File: src/rtl/csa_acc_pkg.sv
// Shared types and constants for the carry-save stream accumulator.
package csa_acc_pkg;

    typedef enum logic [1:0] {
        ACCUM   = 2'd0,
        RESOLVE = 2'd1,
        HOLD    = 2'd2
    } acc_state_e;

    localparam int unsigned COUNT_W = 8;
    localparam logic [COUNT_W-1:0] COUNT_MAX = COUNT_W'(255);

    // Number of cycles the final carry-propagate takes
    function automatic int unsigned chunk_count(input int unsigned acc_w, input int unsigned chunk_w);
        return acc_w / chunk_w;
    endfunction

    function automatic int unsigned idx_width(input int unsigned k);
        return (k > 1) ? $clog2(k) : 1;
    endfunction

endpackage

File: src/rtl/csa_stream_accumulator_if.sv
// Operand-in / result-out stream bundle of the accumulator.
// out_ovf exists only when CSA_ACC_OVF_EN is defined.
interface csa_stream_accumulator_if
    import csa_acc_pkg::*;
#(
    parameter int unsigned WIDTH = 4,
    parameter int unsigned ACC_W = 8
);
    logic               in_valid;
    logic               in_ready;
    logic [WIDTH-1:0]   in_data;
    logic               in_last;
    logic               out_valid;
    logic               out_ready;
    logic [ACC_W-1:0]   out_sum;
    logic [COUNT_W-1:0] out_count;
`ifdef CSA_ACC_OVF_EN
    logic               out_ovf;

    modport master (
        output in_valid, in_data, in_last, out_ready,
        input  in_ready, out_valid, out_sum, out_count, out_ovf
    );
    modport slave (
        input  in_valid, in_data, in_last, out_ready,
        output in_ready, out_valid, out_sum, out_count, out_ovf
    );
`else
    modport master (
        output in_valid, in_data, in_last, out_ready,
        input  in_ready, out_valid, out_sum, out_count
    );
    modport slave (
        input  in_valid, in_data, in_last, out_ready,
        output in_ready, out_valid, out_sum, out_count
    );
`endif

endinterface

File: src/rtl/csa_fa.sv
// Single-bit full adder used as the cell of the 3:2 compressor row.
module csa_fa (
    input  logic a,
    input  logic b,
    input  logic c,
    output logic s,
    output logic co
);
    assign s  = a ^ b ^ c;
    assign co = (a & b) | (a & c) | (b & c);
endmodule

File: src/rtl/csa_row.sv
// ACC_W-wide 3:2 carry-save compressor; carry vector is returned unshifted.
module csa_row #(
    parameter int unsigned ACC_W = 8
) (
    input  logic [ACC_W-1:0] a,
    input  logic [ACC_W-1:0] b,
    input  logic [ACC_W-1:0] c,
    output logic [ACC_W-1:0] sum_o,
    output logic [ACC_W-1:0] maj_o
);
    for (genvar i = 0; i < ACC_W; i++) begin : g_fa
        csa_fa u_fa (
            .a  (a[i]),
            .b  (b[i]),
            .c  (c[i]),
            .s  (sum_o[i]),
            .co (maj_o[i])
        );
    end
endmodule

File: src/rtl/csa_stream_accumulator.sv
// Carry-save stream accumulator: sums a packet in redundant form, then resolves it chunk by chunk.
// Optional sticky overflow output enabled by defining CSA_ACC_OVF_EN.
module csa_stream_accumulator
    import csa_acc_pkg::*;
#(
    parameter int unsigned WIDTH     = 4,
    parameter int unsigned ACC_W     = 8,
    parameter int unsigned CPA_CHUNK = 4
) (
    input  logic                     clk,
    input  logic                     rst_n,
    csa_stream_accumulator_if.slave  bus
);
    localparam int unsigned K     = chunk_count(ACC_W, CPA_CHUNK);
    localparam int unsigned IDX_W = idx_width(K);
    localparam logic [IDX_W-1:0] IDX_LAST = IDX_W'(K - 1);

    acc_state_e                   state_q, state_d;
    logic [ACC_W-1:0]             s_q, s_d;
    logic [ACC_W-1:0]             c_q, c_d;
    logic [COUNT_W-1:0]           count_q, count_d;
    logic [K-1:0][CPA_CHUNK-1:0]  sum_q, sum_d;
    logic [IDX_W-1:0]             idx_q, idx_d;
    logic                         cy_q, cy_d;
    logic                         in_ready_q, in_ready_d;
    logic                         out_valid_q, out_valid_d;
`ifdef CSA_ACC_OVF_EN
    logic                         ovf_q, ovf_d;
`endif

    logic [ACC_W-1:0]             x_ext;
    logic [ACC_W-1:0]             row_sum;
    logic [ACC_W-1:0]             row_maj;
    logic [K-1:0][CPA_CHUNK-1:0]  s_vec;
    logic [K-1:0][CPA_CHUNK-1:0]  c_vec;
    logic [CPA_CHUNK:0]           chunk_add;

    assign x_ext = ACC_W'(bus.in_data);

    csa_row #(.ACC_W(ACC_W)) u_row (
        .a     (s_q),
        .b     (c_q),
        .c     (x_ext),
        .sum_o (row_sum),
        .maj_o (row_maj)
    );

    // One slice of the final carry-propagate add per RESOLVE cycle
    assign s_vec     = s_q;
    assign c_vec     = c_q;
    assign chunk_add = {1'b0, s_vec[idx_q]} + {1'b0, c_vec[idx_q]} + (CPA_CHUNK + 1)'(cy_q);

`ifndef CSA_ACC_OVF_EN
    logic unused_ovf_bits;
    assign unused_ovf_bits = row_maj[ACC_W-1];
`endif

    always_comb begin
        state_d   = state_q;
        s_d       = s_q;
        c_d       = c_q;
        count_d   = count_q;
        sum_d     = sum_q;
        idx_d     = idx_q;
        cy_d      = cy_q;
`ifdef CSA_ACC_OVF_EN
        ovf_d     = ovf_q;
`endif

        case (state_q)
            ACCUM: begin
                if (bus.in_valid) begin
                    s_d     = row_sum;
                    c_d     = {row_maj[ACC_W-2:0], 1'b0};
                    count_d = (count_q == COUNT_MAX) ? count_q : count_q + COUNT_W'(1);
`ifdef CSA_ACC_OVF_EN
                    ovf_d   = ovf_q | row_maj[ACC_W-1];
`endif
                    if (bus.in_last) begin
                        state_d = RESOLVE;
                        idx_d   = '0;
                        cy_d    = 1'b0;
                    end
                end
            end
            RESOLVE: begin
                sum_d[idx_q] = chunk_add[CPA_CHUNK-1:0];
                cy_d         = chunk_add[CPA_CHUNK];
                if (idx_q == IDX_LAST) begin
                    state_d = HOLD;
`ifdef CSA_ACC_OVF_EN
                    ovf_d   = ovf_q | chunk_add[CPA_CHUNK];
`endif
                end else begin
                    idx_d = idx_q + IDX_W'(1);
                end
            end
            HOLD: begin
                if (bus.out_ready) begin
                    state_d = ACCUM;
                    s_d     = '0;
                    c_d     = '0;
                    count_d = '0;
`ifdef CSA_ACC_OVF_EN
                    ovf_d   = 1'b0;
`endif
                end
            end
            default: state_d = ACCUM;
        endcase

        // Handshake flags are registered copies of the next-state decode
        in_ready_d  = (state_d == ACCUM);
        out_valid_d = (state_d == HOLD);
    end

    always_ff @(posedge clk or negedge rst_n) begin
        if (!rst_n) begin
            state_q     <= ACCUM;
            s_q         <= '0;
            c_q         <= '0;
            count_q     <= '0;
            sum_q       <= '0;
            idx_q       <= '0;
            cy_q        <= 1'b0;
            in_ready_q  <= 1'b1;
            out_valid_q <= 1'b0;
`ifdef CSA_ACC_OVF_EN
            ovf_q       <= 1'b0;
`endif
        end else begin
            state_q     <= state_d;
            s_q         <= s_d;
            c_q         <= c_d;
            count_q     <= count_d;
            sum_q       <= sum_d;
            idx_q       <= idx_d;
            cy_q        <= cy_d;
            in_ready_q  <= in_ready_d;
            out_valid_q <= out_valid_d;
`ifdef CSA_ACC_OVF_EN
            ovf_q       <= ovf_d;
`endif
        end
    end

    assign bus.in_ready  = in_ready_q;
    assign bus.out_valid = out_valid_q;
    assign bus.out_sum   = sum_q;
    assign bus.out_count = count_q;
`ifdef CSA_ACC_OVF_EN
    assign bus.out_ovf   = ovf_q;
`endif

endmodule

File: src/flat_wrapper.sv
// flat-port wrapper written by rule: the top's interface ports become plain ports
module csa_stream_accumulator_flat import csa_acc_pkg::*;
#(
    parameter int unsigned WIDTH     = 4,
    parameter int unsigned ACC_W     = 8,
    parameter int unsigned CPA_CHUNK = 4
)
  (clk, rst_n, bus_in_valid, bus_in_data, bus_in_last, bus_out_ready, bus_in_ready, bus_out_valid, bus_out_sum, bus_out_count);
  csa_stream_accumulator_if #(.WIDTH(WIDTH), .ACC_W(ACC_W)) bus_i ();
  input  logic clk;
  input  logic rst_n;
  input wire logic [$bits(bus_i.in_valid)-1:0] bus_in_valid;
  input wire logic [$bits(bus_i.in_data)-1:0] bus_in_data;
  input wire logic [$bits(bus_i.in_last)-1:0] bus_in_last;
  input wire logic [$bits(bus_i.out_ready)-1:0] bus_out_ready;
  output wire logic [$bits(bus_i.in_ready)-1:0] bus_in_ready;
  output wire logic [$bits(bus_i.out_valid)-1:0] bus_out_valid;
  output wire logic [$bits(bus_i.out_sum)-1:0] bus_out_sum;
  output wire logic [$bits(bus_i.out_count)-1:0] bus_out_count;
  assign bus_i.in_valid = bus_in_valid;
  assign bus_i.in_data = bus_in_data;
  assign bus_i.in_last = bus_in_last;
  assign bus_i.out_ready = bus_out_ready;
  assign bus_in_ready = bus_i.in_ready;
  assign bus_out_valid = bus_i.out_valid;
  assign bus_out_sum = bus_i.out_sum;
  assign bus_out_count = bus_i.out_count;
  csa_stream_accumulator #(.WIDTH(WIDTH), .ACC_W(ACC_W), .CPA_CHUNK(CPA_CHUNK)) u_core (.clk(clk), .rst_n(rst_n), .bus(bus_i));
endmodule
File: config.mk
export PLATFORM = asap7
export DESIGN_NAME = csa_stream_accumulator_flat
export DESIGN_NICKNAME = d
export VERILOG_FILES = /design/src/rtl/csa_acc_pkg.sv /design/src/rtl/csa_stream_accumulator_if.sv /design/src/rtl/csa_fa.sv /design/src/rtl/csa_row.sv /design/src/rtl/csa_stream_accumulator.sv /design/src/flat_wrapper.sv
export SDC_FILE = /design/constraint.sdc
export NUM_CORES = 1
export LEC_CHECK = 0
export ABC_AREA = 1
export BUFFER_PORTS_ARGS = -buffer_cell BUFx4_ASAP7_75t_R
export CELL_PAD_IN_SITES_DETAIL_PLACEMENT = 0
export CELL_PAD_IN_SITES_GLOBAL_PLACEMENT = 2
export CORE_ASPECT_RATIO = 0.75
export CORE_MARGIN = 1.2
export CORE_UTILIZATION = 40
export CORNER = TC
export DETAILED_ROUTE_END_ITERATION = 12
export GPL_ROUTABILITY_DRIVEN = 0
export GPL_TIMING_DRIVEN = 1
export PLACE_DENSITY_LB_ADDON = 0.1
export SETUP_SLACK_MARGIN = 30.0
export SYNTH_ARGS = -nofsm -noshare
export SYNTH_HDL_FRONTEND = slang
export SYNTH_SLANG_ARGS = --single-unit
File: constraint.sdc
# times in ps, capacitances in fF
create_clock -name clk -period 520 [get_ports clk]
set_input_delay 52 -clock clk [delete_from_list [all_inputs] [get_ports clk]]
set_output_delay 52 -clock clk [all_outputs]
set_load 2 [all_outputs]
Word level (Yosys, flattened, before mapping)
Index checks and enable logic that the tools add are counted.

storage, ports and cells
  register bits after elaboration = 38
  bits in latches = 0
  memory bits (writable) = 0
  memory bits (read-only) = 0
  input port bits = 9
  memories = 0

operators by class
  add/sub/neg operators = 4
  $mul = 0
  divide/modulo/power cells = 0
  magnitude comparators = 2
  equality and inequality tests = 8
  shift operators = 0
  muxes and demuxes = 25
  bitwise operators = 35
  reduce and logical (&&, ||, !) cells = 8

operators with widths
  kind                   count
  $pmux W8 S2            3
  $mux W8                5
  $mux W4                5
  $and A1 B1 Y1          15
  $xor A1 B1 Y1          12
  $add A8 B1 Y8 const B  1
  $bwmux W8              1
  $eq A8 B8 Y1 const B   1
  $mux W2                4
  $ne A2 B2 Y1 const B   4
  $or A1 B1 Y1           8
  $pmux W2 S3            1
  $reduce_and A3 Y1      2
  $add A4 B4 Y5          1
  $add A5 B1 Y5          1
  $demux W4 S1           1
  $eq A2 B2 Y1 const B   2
  $logic_not A2 Y1       2
  $pmux W1 S2            2
  $reduce_and A4 Y1      1
  $reduce_bool A2 Y1     2
  $mux W1                3
  $eq A2 B1 Y1 const B   1
  $lt A1 B2 Y1 const B   1
  other kinds (3)        3

Longest topological paths before layout
Gate-level depths: netlist (run 1).

  word-level depth = 5
  gate-level depth with buffers = 10
  mapped depth without buffers = 9

By module
From an unflattened synthesis (run 1), not the netlist that was laid out.

second synthesis, totals
  cells, all modules = 230
  area, all modules = 31.784 um^2

modules (own cells, without submodules)
  module                  times used  cells an instance  area each (um^2)
  csa_stream_accumulator  1           206                28.985
  csa_fa                  8           3                  0.350

Worst setup path after synthesis (run 1)
OpenSTA, ideal clock, no wires.

  path type = register to register
  from = register u_core.idx_q
  to = register u_core.cy_q
  data arrival time = 254.7 ps
  required time = 492.4 ps
  slack = 237.6 ps
  stages on the path, launching flop included = 8
  buffers on the path = 1
  period minus slack after synthesis = 282.4 ps
  cell sequence = DFFASRHQNx1 -> BUFx6f -> AND2x2 -> AOI21x1 -> AOI21x1 -> FAx1 -> AOI211x1 -> OAI22x1

between the ends
  cells in the longest elaborated chain, start to end = 5
  elaborated cells between the ends (all ways) = 7

RTL lines
  what                                        RTL line                       RTL
  start, declared                             csa_stream_accumulator.sv:23   logic [IDX_W-1:0] idx_q, idx_d;
  start signal, assigned                      csa_stream_accumulator.sv:137  idx_q <= idx_d;
  $mux W4 (implied by the code) (2 in a row)  csa_stream_accumulator.sv:51   assign chunk_add = {1'b0, s_vec[idx_q]} + {1'b0, c_vec[idx_q]} + (CPA_CHUNK + 1)'(cy_q);
  $add A4 B4 Y5 *                             csa_stream_accumulator.sv:51
  $add A5 B1 Y5 *                             csa_stream_accumulator.sv:51
  $pmux W1 S2 *                               csa_stream_accumulator.sv:70   case (state_q)
  end signal, assigned                        csa_stream_accumulator.sv:138  cy_q <= cy_d;
  end, declared                               csa_stream_accumulator.sv:24   logic cy_q, cy_d;

Mark *: on every way between the ends. The rest lies on a longest branch, timed or not. The select of a mux whose other input is x is not followed.
A chain may end at the register's enable or synchronous reset.

Final worst setup path (run 1)
  from = register u_core.idx_q
  to = register u_core.sum_q (netlist bit u_core.bus.out_sum[6])

between the ends
  cells in the longest elaborated chain, start to end = 5
  elaborated cells between the ends (all ways) = 12

RTL lines
  what                                                                         RTL line                                                    RTL
  $mux W4 (implied by the code), or another cell as far along                  csa_stream_accumulator.sv:51
  $mux W4 (implied by the code) / $logic_and A1 B1 Y1 (equally long branches)  csa_stream_accumulator.sv:51, csa_stream_accumulator.sv:87
  $add A4 B4 Y5 / $mux W4 (equally long branches)                              csa_stream_accumulator.sv:51, csa_stream_accumulator.sv:87
  $add A5 B1 Y5 / $demux W4 S1 (equally long branches)                         csa_stream_accumulator.sv:51, csa_stream_accumulator.sv:87
  $bwmux W8 *                                                                  csa_stream_accumulator.sv:87                                sum_d[idx_q] = chunk_add[CPA_CHUNK-1:0];
  end signal, assigned                                                         csa_stream_accumulator.sv:136                               sum_q <= sum_d;
  end, declared                                                                csa_stream_accumulator.sv:22                                logic [K-1:0][CPA_CHUNK-1:0] sum_q, sum_d;

Marks and branches as above.

==> results of run 1 <==
cell families (layout without fill, tap and decap cells):
| family | after synthesis | count (layout) | share of synthesized area (%) |
|---|---|---|---|
| compound gates | 66 | 66 | 21.7 |
| xor+xnor | 9 | 9 | 4.46 |
| fa+ha+maj | 1 | 1 | 0.624 |
| buf+inv | 54 | 82 | 9.01 |
| flops | 36 | 36 | 41.7 |
| other cells | 1 | 36 | 0.134 |
| simple gates | 73 | 73 | 22.3 |
sequential cells by signal, indices dropped and copies added, names as in the netlist:
name                  count
u_core.bus.out_sum        8
u_core.bus.in_ready       1
u_core.state_q            1
u_core.bus.out_count      8
u_core.c_q                7
u_core.s_q                8
u_core.bus.out_valid      1
u_core.cy_q               1
u_core.idx_q              1
power groups by stage:
stage / Sequential (mW) / Clock, mW / Combinational, mW
2_1_floorplan: 0.143 / 0 / 0.260
6_report: 0.152 / 0.0521 / 0.293
4_1_cts: 0.152 / 0.0532 / 0.295
3_3_place_gp: 0.154 / 0 / 0.296
5_1_grt: 0.155 / 0.0557 / 0.310
3_5_place_dp: 0.154 / 0 / 0.295
layout by cell type (no fill, tap or decap), types with 5 or more instances in the layout:
master,netlist,layout
OA21x2,6,6
AO21x1,23,23
DFFASRHQNx1,36,36
INVx1,41,41
AO32x1,7,7
NOR2x2,5,5
AND2x2,11,11
NAND2x1,18,18
AND3x1,12,12
TIEHIx1,1,36
BUFx4,0,26
AOI21x1,6,6
OAI21x1,17,17
NOR2x1,14,14
XOR2x2,7,7
BUFx2,2,5
layer usage:
metal  global-route usage [%]  share of wire [%]  wire length [µm]  up-vias
M6                          0                  0                 0        0
M2                       15.3                 45               275     1248
M1                          -                  -                 -      859
M5                       1.92                3.3                20        0
M3                       11.1                 45               276       96
M7                          0                  0                 0        -
M4                       1.94                6.7                41       23
worst max-delay path by stage:
| stage | start | end | slack [ps] |
|---|---|---|---|
| global placement | u_core.idx_q | u_core.bus.out_sum[6] | 186 |
| finish | u_core.idx_q | u_core.bus.out_sum[6] | 178 |
| floorplan | u_core.idx_q | u_core.cy_q | 238 |
| global route | u_core.idx_q | u_core.bus.out_sum[6] | 168 |
| detailed placement | u_core.idx_q | u_core.bus.out_sum[6] | 182 |
| CTS | u_core.idx_q | u_core.bus.out_sum[6] | 178 |
final cells by class:
class	count	area, µm²	area share (%)
tap	56	1.63	4.23
multi-input combinational	149	16.1	41.6
sequential	36	13.6	35.3
clock inverter	1	0.0729	0.189
tie	36	1.57	4.08
inverter	48	2.27	5.89
clock buffer	7	0.714	1.85
timing repair buffer	26	2.65	6.87
==> results.json, run 1 <==
{
  "worst_slew_pin_slew_ps": 160,
  "syn-instance-count": 240,
  "yosysTopAreaCell": "DFFASRHQNx1",
  "clkPwrFrac_pct": 10.5,
  "maxCapViolations": 0,
  "initial_utilization_pct": 41.7,
  "fin_crit_sh_pct": 65.8,
  "p_switching_mw": 0.226,
  "min_period_ps": 342,
  "cts_tree": "built",
  "die_h_um": 10.2,
  "clk_transition_reported_paths_ps": 38,
  "finalNonFillerCells": 359,
  "rsz0062_at_grt": "false",
  "hold_viol_final": 0,
  "swShare_pct": 45.4,
  "postSynth.asyncResetShare_pct": 100,
  "drtPass1Iterations": 2,
  "critical_path_depth": 7,
  "cts_max_path_buffers": 2,
  "tns_ps": 0,
  "cp_cell_sequence": "INVx2 > AND3x1 > AOI21x1 > FAx1 > XNOR2x1 > NAND2x1 > OA21x2",
  "fmax_mhz": 2920,
  "reg2reg_from": "u_core.idx_q",
  "p_comb_share_pct": 58.9,
  "p_seq_share_pct": 30.6,
  "syn2layout_area_growth_pct": 18.1,
  "min_path_type": "in -> async",
  "cp_num_buf_inv": 1,
  "ff2ff_setup_slack_ps": 178,
  "crit_family": "flip-flops",
  "layout-drive-gt1-share_pct": 26.4,
  "yosysMostFrequentCell": "INVx1",
  "overflow": 0,
  "endpoint_kind": "flip-flop",
  "synth_top_cell_area_share_pct": 41.7,
  "p_leak_nw": 26.6,
  "syn_area_um2": 32.7,
  "ir_drop_mv": 3.81,
  "critPathSlowestCell": "DFFASRHQNx1",
  "clkSinkCount": 36,
  "critPathRequiredTime_ps": 558,
  "ys_warn_count": 1,
  "via_per_inst": 6.20,
  "arrival_ps": 380,
  "row_count": 28,
  "root_buffer": "BUFx2",
  "synth_flop_cell": "DFFASRHQNx1",
  "drtIter0Drc": 59,
  "layout.nets": 312,
  "fin_ws_ps": 178,
  "maxSlewViolCount": 0,
  "crit_fanout": 15,
  "r2r_cells": 7,
  "synth.avg_cell_area_um2": 0.136,
  "die_w_um": 12.8,
  "cts_resized": 0,
  "grt_pass1_wl_mm": 1.02,
  "die_area_um2": 131,
  "vias": 2226,
  "synth_seq_area_share_pct": 41.7,
  "grt_usage_pct": 6.19,
  "whs_ps": 5.26,
  "cts_buffers": 5,
  "post-cts-setup-buffers": 0,
  "status": "finished, final reports clean",
  "crit_path_start_kind": "flip-flop",
  "ys_types": 34,
  "slew-limit-headroom_pct": 50.0,
  "synth.area.top_cells": "DFFASRHQNx1 42%, AO21x1 6.2%, OAI21x1 6.1%",
  "grt_max_degree": 37,
  "placed_cell_area_um2": 37.8,
  "postCtsHoldBufs": 0,
  "finalSetupViolCount": 0,
  "post-place-ws_ps": 182,
  "drtAntennaViolNets": 0,
  "drcViolationCount": 0,
  "intPower_mw": 0.271,
  "portBuffers": 26,
  "wl_per_cell_um": 1.71,
  "grt_pass1_vias": 2048,
  "diodes": 0,
  "ios": 27,
  "fin_util_pct": 49.3,
  "worstSetupPathType": "reg -> reg",
  "h-tree-depth": 2,
  "wirelength_um": 614,
  "cpPeakStageDelay_ps": 124,
  "skew_ps": 6.07,
  "power.density_mw_per_mm2": 12900,
  "fill_cells": 431,
  "final_cell_area_um2": 38.6,
  "core_area_um2": 78.4,
  "synth_common_cells": "41 x INVx1, 36 x DFFASRHQNx1, 23 x AO21x1",
  "total_power_mw": 0.497,
  "placedCellCount": 351,
  "synth-seq-cells": 36,
  "clock_latency_ps": 54,
  "reg2reg_to": "u_core.bus.out_sum[6]",
  "hpwl_um": 468
}
Power figures use the tool's default switching activity.
==> run 2, diff against run 1 <==
--- a/config.mk
+++ b/config.mk
@@ -11,7 +11,7 @@
 export CELL_PAD_IN_SITES_GLOBAL_PLACEMENT = 2
 export CORE_ASPECT_RATIO = 0.75
 export CORE_MARGIN = 1.2
-export CORE_UTILIZATION = 40
+export CORE_UTILIZATION = 39
 export CORNER = TC
 export DETAILED_ROUTE_END_ITERATION = 12
 export GPL_ROUTABILITY_DRIVEN = 0
==> constraint.sdc (replaced) <==
# times in ps, capacitances in fF
create_clock -name clk -period 330 [get_ports clk]
set_input_delay 33 -clock clk [delete_from_list [all_inputs] [get_ports clk]]
set_output_delay 33 -clock clk [all_outputs]
set_load 2 [all_outputs]
==> results.json, run 2 (same netlist as run 1, synthesis figures left out) <==
{
  "status": "finished, final reports clean",
  "post-cts-setup-buffers": 0,
  "worst_slew_pin_slew_ps": 93.5,
  "wl_m3_um": 275,
  "drtIter0Drc": 46,
  "worst_path_most_repeated_cell": "AOI21x1",
  "layout-drive-gt1-share_pct": 27.4,
  "total_power_mw": 0.788,
  "syn2layout_area_growth_pct": 19.2,
  "crit_family": "flip-flops",
  "drtPass1Iterations": 2,
  "portBuffers": 26,
  "arrival_ps": 327,
  "clock_latency_ps": 54,
  "grt_pass1_vias": 2051,
  "fmax_mhz": 3460,
  "ios": 27,
  "hold_viol_final": 0,
  "worstSetupPathType": "reg -> reg",
  "layout.nets": 316,
  "critPathRequiredTime_ps": 368,
  "tns_ps": 0,
  "cts_max_path_buffers": 2,
  "fin_crit_sh_pct": 87.7,
  "min_period_ps": 289,
  "grt_usage_pct": 5.90,
  "wl_per_cell_um": 1.69,
  "min_path_type": "in -> async",
  "critPathSlowestCell": "DFFASRHQNx1",
  "die_area_um2": 134,
  "cts_resized": 0,
  "via_per_inst": 6.12,
  "final_cell_area_um2": 39.0,
  "cp_cell_sequence": "BUFx3 > AND2x2 > AOI21x1 > AOI21x1 > FAx1 > XNOR2x1 > NAND2x1 > OA21x2",
  "grt_max_degree": 37,
  "layout_common_cells": "41 x INVx1, 36 x DFFASRHQNx1, 36 x TIEHIx1",
  "cts_tree": "built",
  "route.m4.wl_um": 33,
  "row_count": 28,
  "cpPeakStageDelay_ps": 69,
  "maxCapViolations": 0,
  "rsz0062_at_grt": "false",
  "slew-limit-headroom_pct": 70.8,
  "endpoint_kind": "flip-flop",
  "core_area_um2": 79.6,
  "overflow": 0,
  "wl_m2_um": 283,
  "drcViolationCount": 0,
  "skew_ps": 4.97,
  "whs_ps": 2.87,
  "ir_drop_mv": 7.36,
  "root_buffer": "BUFx2",
  "vias": 2223,
  "crit_fanout": 14,
  "fill_cells": 453,
  "placed_cell_area_um2": 38.2,
  "clk_transition_reported_paths_ps": 37,
  "die_w_um": 13.0,
  "diodes": 0,
  "initial_utilization_pct": 41.1,
  "die_h_um": 10.3,
  "h-tree-depth": 2,
  "wirelength_um": 612,
  "drtAntennaViolNets": 0,
  "crit_path_start_kind": "flip-flop",
  "p_leak_nw": 27.0,
  "hpwl_um": 477,
  "layout_commonest_cell": "INVx1",
  "finalSetupViolCount": 0,
  "power.density_mw_per_mm2": 20200,
  "maxSlewViolCount": 0,
  "grt_pass1_wl_mm": 1.02,
  "cp_num_buf_inv": 1,
  "cts_buffers": 5,
  "clkSinkCount": 36
}
[run 2: layout make-up]
class	count	area [µm²]	area share [%]
tap	56	1.63	4.19
timing repair buffer	30	3.05	7.82
multi-input combinational	149	16.1	41.2
clock inverter	2	0.160	0.412
inverter	48	2.27	5.84
tie	36	1.57	4.04
clock buffer	6	0.569	1.46
sequential	36	13.6	35.0
[run 2: report_power, final]
| group | total, mW | switching [mW] | leakage [nW] | internal [mW] |
|---|---|---|---|---|
| Combinational | 0.484 | 0.267 | 20.3 | 0.217 |
| Clock | 0.0780 | 0.0472 | 0.827 | 0.0309 |
| Sequential | 0.226 | 0.0455 | 5.87 | 0.181 |
[run 2: stage by stage]
stage | utilization (%) | cells | setup slack, ps
floorplan | - | 275 | 47.6
global placement | 47.9 | 354 | 48.6
detailed placement | 47.9 | 354 | 45.5
CTS | 49.0 | 363 | 39.9
global route | 49.0 | 363 | 30.6
finish | 49.0 | 363 | 40.7
[run 2: path summary, 6_finish.rpt]
check | from | to | depth (start not counted) | slack, ps
max | u_core.idx_q | u_core.bus.out_sum[6] | 8 | 41
min | rst_n | u_core.bus.out_count[5] | 2 | 3
max reg2reg | u_core.idx_q | u_core.bus.out_sum[6] | 8 | 41
min reg2reg | u_core.cy_q | u_core.cy_q | 1 | 67
max in group asynchronous | rst_n | u_core.bus.in_ready | 2 | 270
min in group clk | bus_out_ready | u_core.bus.out_valid | 3 | 11
[run 2: per-layer routing]
metal / up-vias / share of wire [%] / track usage, %
M1: 867 / - / -
M2: 1252 / 46 / 14.8
M3: 84 / 45 / 10.4
M4: 20 / 5.4 / 1.86
M5: 0 / 3.1 / 1.90
M6: 0 / 0 / 0
M7: - / 0 / 0
[run 2: timing repair]
| action | 4_1_cts | 5_1_grt |
|---|---|---|
| endpoints found under the hold margin | 35 | 0 |
| endpoints found under the setup margin | 0 | 2 |
| hold buffers | 1 | 0 |
==> run 3, diff against run 2 <==
--- a/config.mk
+++ b/config.mk
@@ -10,7 +10,7 @@
 export CELL_PAD_IN_SITES_DETAIL_PLACEMENT = 0
 export CELL_PAD_IN_SITES_GLOBAL_PLACEMENT = 2
 export CORE_ASPECT_RATIO = 0.75
-export CORE_MARGIN = 1.2
+export CORE_MARGIN = 1.5
 export CORE_UTILIZATION = 39
 export CORNER = TC
 export DETAILED_ROUTE_END_ITERATION = 12
==> results.json, run 3 (same netlist as run 1, synthesis figures left out) <==
{
  "ir_drop_mv": 8.16,
  "post-cts-setup-buffers": 0,
  "die_h_um": 10.9,
  "cp_num_buf_inv": 1,
  "slew-limit-headroom_pct": 71.1,
  "drtPass1Iterations": 2,
  "skew_ps": 5.85,
  "wl_m3_um": 271,
  "worstSetupPathType": "reg -> reg",
  "vias": 2235,
  "hold_viol_final": 0,
  "clkSinkCount": 36,
  "critPathSlowestCell": "DFFASRHQNx1",
  "clk_transition_reported_paths_ps": 36,
  "tns_ps": 0,
  "syn2layout_area_growth_pct": 19.1,
  "grt_usage_pct": 5.12,
  "critPathRequiredTime_ps": 369,
  "via_per_inst": 6.16,
  "endpoint_kind": "flip-flop",
  "r2r_cells": 8,
  "power.density_mw_per_mm2": 20100,
  "clock_latency_ps": 55,
  "arrival_ps": 328,
  "drcViolationCount": 0,
  "fin_crit_sh_pct": 87.6,
  "ff2ff_setup_slack_ps": 41,
  "crit_fanout": 14,
  "wirelength_um": 614,
  "portBuffers": 26,
  "cp_cell_sequence": "BUFx3 > AND2x2 > AOI21x1 > AOI21x1 > FAx1 > XNOR2x1 > NAND2x1 > OA21x2",
  "maxCapViolations": 0,
  "layout.nets": 316,
  "row_count": 28,
  "layout-drive-gt1-share_pct": 27.4,
  "min_path_type": "in -> async",
  "cts_buffers": 5,
  "cts_resized": 0,
  "worst_slew_pin_slew_ps": 92.5,
  "min_period_ps": 289,
  "crit_path_start_kind": "flip-flop",
  "core_area_um2": 79.6,
  "drtAntennaViolNets": 0,
  "layout_commonest_cell": "INVx1",
  "die_w_um": 13.6,
  "drtIter0Drc": 72,
  "reg2reg_to": "u_core.bus.out_sum[6]",
  "wl_per_cell_um": 1.69,
  "rsz0062_at_grt": "false",
  "grt_pass1_wl_um": 975,
  "root_buffer": "BUFx2",
  "postCtsHoldBufs": 1,
  "reg2reg_from": "u_core.idx_q",
  "wl_m2_um": 286,
  "grt_max_degree": 37,
  "hpwl_um": 470,
  "h-tree-depth": 2,
  "cts_tree": "built",
  "p_leak_nw": 27.0,
  "whs_ps": 2.41,
  "overflow": 0,
  "diodes": 0,
  "fmax_mhz": 3460,
  "route.m4.wl_um": 38,
  "cpPeakStageDelay_ps": 69,
  "maxSlewViolCount": 0,
  "die_area_um2": 148,
  "cts_max_path_buffers": 2,
  "layout_common_cells": "41 x INVx1, 36 x DFFASRHQNx1, 36 x TIEHIx1",
  "finalSetupViolCount": 0,
  "crit_family": "flip-flops",
  "worst_path_most_repeated_cell": "AOI21x1",
  "grt_pass1_vias": 1941,
  "initial_utilization_pct": 41.1,
  "status": "finished, final reports clean",
  "ios": 27
}
run 3: layer usage:
layer	global-route usage [%]	part of all wire, %
M7	0	0
M6	0	0
M5	1.47	2.8
M4	1.65	6.2
M3	8.69	44
M2	13.4	47
run 3: worst max path at each step:
stage | from | endpoint | slack (ps) | cells past startpoint
6_report | u_core.idx_q | u_core.bus.out_sum[6] | 41 | 8
5_1_grt | u_core.idx_q | u_core.bus.out_sum[6] | 30 | 8
4_1_cts | u_core.idx_q | u_core.bus.out_sum[6] | 40 | 8
3_5_place_dp | u_core.idx_q | u_core.bus.out_sum[6] | 45 | 8
3_3_place_gp | u_core.idx_q | u_core.cy_q | 48 | 7
2_1_floorplan | u_core.idx_q | u_core.cy_q | 48 | 7
run 3: metrics by stage:
stage,cells,cell area [µm²],setup WS (ps),utilization [%],power (mW)
2_1_floorplan,275,34.2,47.6,-,0.634
3_3_place_gp,354,38.2,48.0,47.9,0.717
3_5_place_dp,354,38.2,45.4,47.9,0.717
4_1_cts,363,39.0,40.0,48.9,0.792
5_1_grt,363,39.0,30.1,48.9,0.820
6_report,363,39.0,41.1,48.9,0.785
run 3: cell type report:
cell class / instances / area, µm²
clock buffer: 6 / 0.539
clock inverter: 2 / 0.175
fill: 443 / 40.6
inverter: 48 / 2.27
multi-input combinational: 149 / 16.1
sequential: 36 / 13.6
tap: 56 / 1.63
tie: 36 / 1.57
timing repair buffer: 30 / 3.05
run 3: report_power, final:
part           leakage (nW)  internal (mW)  switching [mW]
Clock                 0.784         0.0285          0.0482
Combinational          20.3          0.217           0.265
Sequential             5.87          0.181          0.0461
